===== config.mk =====
export PLATFORM = asap7
export DESIGN_NAME = pla_sweep_ctrl
export DESIGN_NICKNAME = d
export VERILOG_FILES = /design/src/rtl/pla_sweep_ctrl.sv
export SDC_FILE = /design/constraint.sdc
export NUM_CORES = 1
export LEC_CHECK = 0
export BUFFER_PORTS_ARGS = -buffer_cell BUFx3_ASAP7_75t_R
export CORE_MARGIN = 2.5
export CORE_UTILIZATION = 40
export CORNER = TC
export CTS_CLUSTER_DIAMETER = 8
export CTS_CLUSTER_SIZE = 12
export DETAILED_ROUTE_END_ITERATION = 12
export PLACE_DENSITY = 0.71
export SETUP_SLACK_MARGIN = 20.0
export SYNTH_ARGS = -nofsm -noshare
export SYNTH_HDL_FRONTEND = slang
export SYNTH_SLANG_ARGS = --single-unit

===== constraint.sdc =====
# times in ps, capacitances in fF
create_clock -name clk -period 300 [get_ports clk]
set_input_delay 15 -clock clk [delete_from_list [all_inputs] [get_ports clk]]
set_output_delay 15 -clock clk [all_outputs]
set_load 5 [all_outputs]

===== src/rtl/pla_sweep_ctrl.sv =====
// pla_sweep_ctrl: exhaustive input sweep of a single-output netlist pair,
// collecting on-set size, mismatch stats and a MISR signature of y_dut.
module pla_sweep_ctrl #(
  parameter int N_IN   = 20,
  parameter int SETTLE = 1,
  parameter int SIG_W  = 32
) (
  input  logic              clk,
  input  logic              rst_n,
  input  logic              start,
  input  logic              abort,
  output logic [N_IN-1:0]   x_out,
  input  logic              y_ref,
  input  logic              y_dut,
  output logic              busy,
  output logic              done,
  output logic [N_IN:0]     onset_cnt,
  output logic [N_IN:0]     mm_cnt,
  output logic [N_IN-1:0]   first_mm,
  output logic [SIG_W-1:0]  signature
);

  typedef enum logic [1:0] {
    S_IDLE,
    S_SETTLE,
    S_SAMPLE,
    S_DONE
  } state_t;

  localparam logic [3:0] RELOAD =
    (SETTLE > 0) ? 4'(SETTLE - 1) : 4'd0;
  localparam state_t STEP =
    (SETTLE > 0) ? S_SETTLE : S_SAMPLE;
  localparam logic [N_IN-1:0] X_LAST = '1;
  localparam logic [SIG_W-1:0] POLY = SIG_W'(32'h04C11DB7);
  localparam logic [N_IN:0] ONE = (N_IN+1)'(1);

  state_t     state;
  state_t     state_nxt;
  logic [3:0] cnt;
  logic       launch;
  logic       last;
  logic       miss;

  assign launch = start &&
    (state == S_IDLE || state == S_DONE);
  assign last = (x_out == X_LAST);
  assign miss = (y_ref != y_dut);

  always_ff @(posedge clk or negedge rst_n) begin
    if (!rst_n) state <= S_IDLE;
    else        state <= state_nxt;
  end

  always_comb begin
    state_nxt = state;
    if (abort) begin
      state_nxt = S_IDLE;
    end else begin
      unique case (state)
        S_IDLE,
        S_DONE:   if (start) state_nxt = STEP;
        S_SETTLE: if (cnt == 4'd0) state_nxt = S_SAMPLE;
        S_SAMPLE: state_nxt = last ? S_DONE : STEP;
        default:  state_nxt = S_IDLE;
      endcase
    end
  end

  always_comb begin
    busy = 1'b0;
    done = 1'b0;
    unique case (1'b1)
      (state == S_SETTLE),
      (state == S_SAMPLE): busy = 1'b1;
      (state == S_DONE):   done = 1'b1;
      default: ;
    endcase
  end

  // abort wins over start and over the per-vector updates
  always_ff @(posedge clk or negedge rst_n) begin
    if (!rst_n) begin
      x_out     <= '0;
      cnt       <= 4'd0;
      onset_cnt <= '0;
      mm_cnt    <= '0;
      first_mm  <= '0;
      signature <= '1;
    end else if (abort) begin
      x_out <= '0;
    end else if (launch) begin
      x_out     <= '0;
      cnt       <= RELOAD;
      onset_cnt <= '0;
      mm_cnt    <= '0;
      first_mm  <= '0;
      signature <= '1;
    end else if (state == S_SETTLE) begin
      if (cnt != 4'd0) cnt <= cnt - 4'd1;
    end else if (state == S_SAMPLE) begin
      onset_cnt <= onset_cnt + {{N_IN{1'b0}}, y_dut};
      if (miss) begin
        mm_cnt <= mm_cnt + ONE;
        if (mm_cnt == '0) first_mm <= x_out;
      end
      signature <= {signature[SIG_W-2:0], 1'b0}
        ^ (signature[SIG_W-1] ? POLY : '0)
        ^ {{(SIG_W-1){1'b0}}, y_dut};
      if (!last) begin
        x_out <= x_out + {{(N_IN-1){1'b0}}, 1'b1};
        cnt   <= RELOAD;
      end
    end
  end

endmodule


# Yosys cells after proc, flatten, opt, wreduce, memory -nomap -nowiden
# Cells that the tools add are included.
dict set report op_classes {
  n_addsub 4
  mul 0
  div 0
  magnitude_cmp 0
  eq_ne 12
  shift 0
  mux 33
  bitwise_logic 3
  n_reduce_logical 19
}
# cell n
set ops {}
lappend ops {{$mux 20} 10}
lappend ops {{$mux 21} 7}
lappend ops {{$mux 32} 3}
lappend ops {{$xor 32x1->32} 1}
lappend ops {{$xor 32x27->32} 1}
lappend ops {{$mux 27} 1}
lappend ops {{$add 21x1->21} 1}
lappend ops {{$add 21x1->21 const B} 1}
lappend ops {{$logic_not 21->1} 1}
lappend ops {{$add 20x1->20 const B} 1}
lappend ops {{$eq 20x20->1 const B} 1}
lappend ops {{$mux 4} 5}
lappend ops {{$ne 3x3->1 const B} 4}
lappend ops {{$mux 2} 4}
lappend ops {{$reduce_and 4->1} 2}
lappend ops {{$ne 3x2->1 const B} 2}
lappend ops {{$pmux 2 s3} 1}
lappend ops {{$reduce_and 3->1} 2}
lappend ops {{$reduce_bool 2->1} 3}
lappend ops {{$reduce_bool 3->1} 2}
lappend ops {{$reduce_and 5->1} 1}
lappend ops {{$eq 2x2->1 const B} 2}
lappend ops {{$logic_not 4->1} 1}
lappend ops {{$reduce_bool 4->1} 1}
lappend ops {{11 further kinds} 13}
dict set report word_totals {
  ff_bits 120
  latch_bits 0
  mem_bits_rw 0
  mem_bits_ro 0
  out_inout_bits 116
  wordCells 78
  n_memories 0
}

# Longest topological paths before layout
# Gate-level depths: netlist of the first run.
dict set report depth {
  ltp_word 6
  ltp_mapped 8
  ltp_nobuf 6
}

# Worst setup path after synthesis of the first run
# No wires, ideal clock.
dict set report synth_timing {
  path_kind {register to register}
  startpoint {register x_out[0]}
  endpoint {register cnt[1]}
  setup_ps 28.6
  arrival_time_ps 297.9
  setup_slack_ps -26.5
  path_stages_with_launch 7
  path_cell_list {DFFASRHQNx1 -> OR5x1 -> BUFx3 -> OR4x1 -> OR4x1 -> OA211x2 -> OAI21x1}
}
dict set report synth_via {
  elab_chain_len 3
}
# item line
set synth_lines {}
lappend synth_lines {{start: declaration} 12} ;# output logic [N_IN-1:0] x_out,
lappend synth_lines {{start signal: assignment} 111} ;# x_out <= x_out + {{(N_IN-1){1'b0}}, 1'b1};
lappend synth_lines {{$eq 20x20->1} 47} ;# assign last = (x_out == X_LAST);
lappend synth_lines {{$ne 3x2->1 (no source line)} n/a}
lappend synth_lines {{$reduce_and 4->1 (no source line)} n/a}
lappend synth_lines {{end signal: assignment} 100} ;# if (cnt != 4'd0) cnt <= cnt - 4'd1;
lappend synth_lines {{end: declaration} 40} ;# logic [3:0] cnt;
# No other way between the ends.
# A chain may end at the register's enable or synchronous reset.

# Worst setup path after layout of the first run
dict set report layout_timing {
  startpoint {register x_out[11]}
  endpoint {register x_out[19]}
}
dict set report layout_via {
  elab_chain_len 6
  elab_cells_between_ends 9
}
# item line
set layout_lines {}
lappend layout_lines {{$add 20x1->20} 111}
lappend layout_lines {{$mux 20} 110} ;# if (!last) begin
lappend layout_lines {{$mux 20} 101} ;# end else if (state == S_SAMPLE) begin
lappend layout_lines {{$mux 20} 99} ;# end else if (state == S_SETTLE) begin
lappend layout_lines {{$mux 20} 92} ;# end else if (launch) begin
lappend layout_lines {{$mux 20} 90} ;# end else if (abort) begin
# Parallel ways exist; a longest one is shown, timed or not. The select of a mux whose other input is x is not followed.

==> flow_summary_export.csv, run 1 <==
group,metric,value,unit
critical_path,worstSetupStartpointType,"register",
synthesis,synth_seq_cells,120,
die,die_w,20.7,um
finish,mostFrequentLayoutCells,"BUFx3 (213), INVx1 (121), DFFASRHQNx1 (120), TIEHIx1 (120), AND3x1 (58)",
drt,m3_length,1290,um
die,pin_count,122,
finish,fin_nets,1077,
synthesis,synthesis.instances,711,
critical_path,rr_endpoint,"x_out[19]$_DFFE_PN0P_",
place,pre_cts_ws,-0.180,ps
timing,setup_tns,-0.695,ps
grt,grt_pass1_wl,3900,um
place,placedCellCount,1120,
run_status,violations,"negative setup slack",
critical_path,crit_top_cell,"OR3x1",
cts,cts_buffers,17,
critical_path,cp_num_buf_inv,1,
timing,fin_crit_sh,100,%
place,place_congestion,0.527,
cts,clock-sinks,120,
grt,grt_usage,6.97,%
critical_path,reg2reg_from,"x_out[11]$_DFFE_PN0P_",
synthesis,synth_area,98.8,um2
run_status,outcome,"finished, violations left",
pwr,total_power,1.67,mW
cts,cts.htree.levels,4,
critical_path,critPathSlowestCell,"DFFASRHQNx1",
critical_path,worstSetupPathType,"reg2reg",
drt,dr_total_vias,8075,
cts,clk_path_buf_depth,2,
drt,antenna_left,0,
critical_path,critical_path.cell_chain,"OR5x1, OR4x1, BUFx3, OR3x1, OR3x1, OAI21x1",
timing,setup_slack,-0.695,ps
grt,overflow,0,
timing,hold_viol_final,0,
die,die_h,20.7,um
critical_path,slowest_delay,62,ps
finish,diodes,0,
critical_path,cp_top_family,"simple AND/OR/NAND/NOR gates",
timing,drv_slew,0,
die,rows,57,
drt,vias_per_cell,6.74,
pwr,powerDensity,12300,nW/um2
timing,relSlewSlack,59.0,%
pwr,ir_drop,4420,uV
drt,wl_m2,871,um
finish,stdcell_count,1198,
drt,wl_per_cell,2.11,um
place,place_area,124,um2
critical_path,end_kind,"register",
die,initial_utilization,41.0,%
timing,skew,8.03,ps
timing,max_freq,3330,MHz
timing,period_needed,301,ps
die,die-area,429,um2
critical_path,worstPathMaxFanout,6,
pwr,p_leak,132,nW
critical_path,startpoint,"x_out[11]$_DFFE_PN0P_",
drt,top_layer_used,"M5",
drt,firstDrtPassIters,2,
drt,drc_errors,0,
timing,setup_violations,1,
cts,clk_latency,85,ps
finish,drive_gt1_share,37.8,%
flow_run,cap_viol_max_count,0,
critical_path,arrival,362,ps
finish,final_common_cell,"BUFx3",
synthesis,synth.distinct_cells,36,
critical_path,worst_r2r_path_depth,6,
critical_path,required,361,ps
timing,tightest_slew,131,ps
grt,grt_max_degree,42,
place,place_hpwl,1840,um
place,port_buffers,121,
finish,final_cell_area,136,um2
synthesis,syn_area_per_cell,0.139,um2
cts,clock-root-buffer,"BUFx4",
drt,totalWireLength,2530,um
grt,grt_pass1_vias,7429,
drt,drt_iter0_drc,235,
cts,clk_pin_slew,16,ps
finish,area_growth,37.5,%
drt,wl_m4,283,um
critical_path,r2r_slack,-0.7,ps
timing,rsz0062_at_grt,"yes",
finish,fin_util,56.4,%
die,core_area,241,um2
synthesis,yosysWarnings,1,
timing,timing.hold.ws,2.14,ps
cts,cts_tree,"done",
hold_path,hp-class,"in2async",
synthesis,synth-seq-area-share,46.0,%
cell type report:
| cell class | instances | area (um2) |
|---|---|---|
| Multi-Input combinational cell | 432 | 46.7 |
| Tap cell | 114 | 3.32 |
| Clock inverter | 12 | 1.28 |
| Sequential cell | 120 | 45.5 |
| Clock buffer | 20 | 3.98 |
| Fill cell | 1298 | 105 |
| Timing Repair Buffer | 256 | 24.4 |
| Tie cell | 120 | 5.25 |
| Inverter | 124 | 5.50 |
synthesized netlist by cell type:
cell,count,area (um2)
DFFASRHQNx1,120,45.5
OR2x2,13,1.14
OA211x2,16,1.87
XNOR2x1,1,0.175
AO31x2,1,0.233
BUFx2,32,2.33
AOI21x1,43,5.02
AO221x1,5,0.729
INVx2,1,0.0583
AO21x1,31,2.71
AND4x1,8,0.816
NOR3x1,3,0.481
XOR2x2,1,0.160
INVx1,123,5.38
OR5x1,8,0.933
OR4x1,32,3.27
AND5x1,4,0.467
OAI21x1,24,2.80
NAND2x1,20,1.75
OA31x2,1,0.219
AND2x2,22,1.92
NOR2x1,29,2.54
AOI22x1,2,0.292
OR3x2,1,0.102
AO211x2,2,0.467
AO32x1,2,0.233
MAJx2,1,0.131
AOI211x1,3,0.525
OR3x1,47,4.11
TIEHIx1,1,0.0437
XNOR2x2,25,4.01
AND3x1,60,5.25
BUFx3,3,0.262
BUFx6f,2,0.292
OA21x2,21,2.14
NAND3x1,3,0.481
timing repair:
item | in CTS | in global routing
resized for setup | 30 | 16
endpoints found under the hold margin | 59 | 0
setup buffers | 15 | 14
pin swaps | 44 | 33
hold buffers | 10 | 0
setup endpoints to repair | 68 | 72
gates cloned | 4 | 3
flip-flops by register name, summed over array words and instances (netlist names):
name and count:
onset_cnt 21, x_out 20, first_mm 20, mm_cnt 21, signature 32, cnt 4
state 2
how the worst max path moves through the flow:
stage                                 end  cells after the start  slack [ps]
floorplan           x_out[19]$_DFFE_PN0P_                      7         -20
global placement    x_out[19]$_DFFE_PN0P_                      6           5
detailed placement  x_out[19]$_DFFE_PN0P_                      6        -0.2
CTS                 x_out[19]$_DFFE_PN0P_                      6          -3
global route        x_out[19]$_DFFE_PN0P_                      6          -8
finish              x_out[19]$_DFFE_PN0P_                      6        -0.7
worst reg2reg max path, stage delays in order (launching register included):
cell and delay (ps):
DFFASRHQNx1 62, OR5x1 55, OR4x1 54, BUFx3 33, OR3x1 33, OR3x1 32
OAI21x1 9
metal layers:
| layer | vias up | global-route usage [%] |
|---|---|---|
| M7 | - | 0 |
| M4 | 88 | 2.77 |
| M1 | 3002 | - |
| M3 | 500 | 14.6 |
| M2 | 4485 | 14.8 |
| M5 | 0 | 1.78 |
| M6 | 0 | 0 |
logic make-up after synthesis:
logic type               synth area share (%)
other                                  0.0443
AO/OA/AOI/OAI                            17.4
buffers and inverters                    8.42
XOR/XNOR                                 4.40
flip-flops                               46.0
adder cells (fa/ha/maj)                 0.133
AND/OR/NAND/NOR                          23.5
power breakdown:
part / total, mW / switching (mW) / internal, mW
combinational: 0.697 / 0.378 / 0.319
clock: 0.515 / 0.221 / 0.294
sequential: 0.457 / 0.0434 / 0.413
total: 1.67 / 0.642 / 1.03
(Power assumes the default switching activity.)
==> run 2, diff against run 1 <==
- BUFFER_PORTS_ARGS: -buffer_cell BUFx3_ASAP7_75t_R -> -buffer_cell BUFx2_ASAP7_75t_R
==> run 2 against run 1 <==
  * The run still ends with negative setup slack unresolved
  * Register-to-register slack about the same
  * Setup slack better by 0.091 ps
  * Combinational power shrank 5.6%
  * Global-route usage shrank 0.069 points
  * Die area unchanged
  * Sequential share of layout area rose by 0.36 points
  * First-iteration DRC count fell by 16%
  * Design area shrank 1.1%
  * Clock power decreased by 1%
  * Clock-buffer cell count is 2 lower
  * Critical path type unchanged
  * Non-clock buffer count increased by 1
==> flow_summary_export.csv, run 2 (synthesis gave the netlist of run 1 again) <==
group,metric,value,unit
run_status,outcome,"finished, violations left",
run_status,violations,"negative setup slack",
timing,drv_slew,0,
critical_path,worst_r2r_path_depth,6,
pwr,powerDensity,12100,nW/um2
finish,reg.largest.list,"signature x32, mm_cnt x21, onset_cnt x21",
drt,wl_m2,861,um
cts,cts.htree.levels,4,
grt,overflow,0,
die,die_h,20.7,um
timing,max_freq,3330,MHz
hold_path,hp-class,"in2async",
critical_path,worstSetupPathType,"reg2reg",
grt,grt_max_degree,34,
die,pin_count,122,
die,initial_utilization,41.0,%
critical_path,critical_path.cell_chain,"OR5x1, OR4x2, OAI21x1, BUFx3, AO221x1, OA21x2",
pwr,total_power,1.62,mW
critical_path,cp_num_buf_inv,1,
cts,cts_tree,"done",
finish,regMostFlops,"signature",
timing,setup_violations,1,
critical_path,critPathSlowestCell,"DFFASRHQNx1",
drt,vias_per_cell,6.65,
grt,grt_pass1_vias,7401,
die,die_w,20.7,um
place,place_congestion,0.531,
drt,antenna_left,0,
place,port_buffers,121,
critical_path,end_kind,"register",
finish,diodes,0,
critical_path,arrival,364,ps
finish,mostFrequentLayoutCells,"BUFx2 (130), INVx1 (120), DFFASRHQNx1 (120), TIEHIx1 (120), BUFx3 (93)",
drt,firstDrtPassIters,4,
finish,multi_input_area,46.5,um2
grt,grt_usage,6.90,%
drt,drc_errors,0,
pwr,ir_drop,6030,uV
place,place_hpwl,1840,um
drt,m3_length,1240,um
grt,grt_pass1_wl,3870,um
timing,tightest_slew,177,ps
timing,hold_viol_final,0,
cts,clk_path_buf_depth,2,
drt,top_layer_used,"M5",
finish,final_cell_area,134,um2
cts,clk_latency,84,ps
finish,final_common_cell,"BUFx2",
timing,fin_crit_sh,100,%
timing,period_needed,301,ps
cts,clock-root-buffer,"BUFx4",
drt,drt_iter0_drc,198,
critical_path,rr_endpoint,"x_out[9]$_DFFE_PN0P_",
timing,relSlewSlack,44.7,%
drt,wl_m4,296,um
cts,clock-sinks,120,
finish,largest_register_ffs,32,
place,placedCellCount,1118,
die,rows,57,
finish,drive_gt1_share,38.2,%
drt,totalWireLength,2490,um
timing,skew,5.77,ps
timing,setup_slack,-0.604,ps
critical_path,worstSetupStartpointType,"register",
critical_path,slowest_delay,62,ps
finish,fillCellCount,1265,
timing,rsz0062_at_grt,"yes",
cts,cts_buffers,17,
finish,stdcell_count,1196,
critical_path,cp_top_family,"simple AND/OR/NAND/NOR gates",
drt,dr_total_vias,7956,
die,core_area,241,um2
finish,regArea,45.5,um2
pwr,p_leak,125,nW
drt,wl_per_cell,2.08,um
critical_path,required,364,ps
die,die-area,429,um2
critical_path,reg2reg_from,"x_out[11]$_DFFE_PN0P_",
cts,clk_pin_slew,17,ps
critical_path,r2r_slack,-0.6,ps
finish,area_growth,36.1,%
finish,fin_nets,1075,
flow_run,cap_viol_max_count,0,
place,place_area,122,um2
critical_path,worstPathMaxFanout,8,
run 2: cell types whose count changed in the layout (fill, tap and decap cells not counted), sizes merged:
cell     before  now
CKINVDC       1    2
AND2         25   22
BUF         276  275
INV         135  136
run 2: worst max path at each step:
stage                                from                    end  depth (start not counted)
detailed placement   x_out[4]$_DFFE_PN0P_  x_out[13]$_DFFE_PN0P_                          7
finish              x_out[11]$_DFFE_PN0P_   x_out[9]$_DFFE_PN0P_                          6
CTS                  x_out[0]$_DFFE_PN0P_  x_out[13]$_DFFE_PN0P_                          7
global route        x_out[11]$_DFFE_PN0P_   x_out[9]$_DFFE_PN0P_                          6
global placement     x_out[4]$_DFFE_PN0P_  x_out[13]$_DFFE_PN0P_                          7
floorplan            x_out[0]$_DFFE_PN0P_  x_out[19]$_DFFE_PN0P_                          7
run 2: per-layer routing:
layer	vias to the layer above	global-route usage [%]
M4	78	3.01
M1	2995	-
M5	0	1.73
M7	-	0
M3	538	14.2
M6	0	0
M2	4345	14.7
run 2: power breakdown:
| group | leakage, nW | switching, mW | internal, mW |
|---|---|---|---|
| clock network | 7.09 | 0.235 | 0.274 |
| logic | 98.6 | 0.371 | 0.286 |
| registers | 19.2 | 0.0441 | 0.413 |
run 2: repair_timing:
| item | 4_1_cts | 5_1_grt |
|---|---|---|
| setup buffers | 19 | 12 |
| gates resized for setup | 34 | 21 |
| hold buffers | 11 | 0 |
| cloned | 3 | 1 |
| setup endpoints to repair | 73 | 104 |
| hold endpoints to repair | 57 | 0 |
| pin swaps | 34 | 30 |
run 2: through the flow:
stage	setup WS, ps	setup TNS (ps)	util [%]	hold WS, ps
floorplan	-20.5	-233	-	-11.7
global placement	2.27	0	50.7	48.1
detailed placement	-1.40	-1.65	50.7	47.6
CTS	-0.416	-0.416	54.9	2.69
global route	-5.97	-33.3	55.8	1.80
finish	-0.604	-0.604	55.8	5.23
run 2: final cells by class:
class / count / share of cell area (%)
Clock buffer: 18 / 2.66
Timing Repair Buffer: 257 / 17.1
Multi-Input combinational cell: 429 / 34.6
Clock inverter: 14 / 1.37
Tie cell: 120 / 3.90
Inverter: 124 / 4.10
Tap cell: 114 / 2.47
Sequential cell: 120 / 33.8
run 2: tightest hold or removal path: cells and delay by family:
family	cells	cell delay, ps
buffers and inverters	5	100
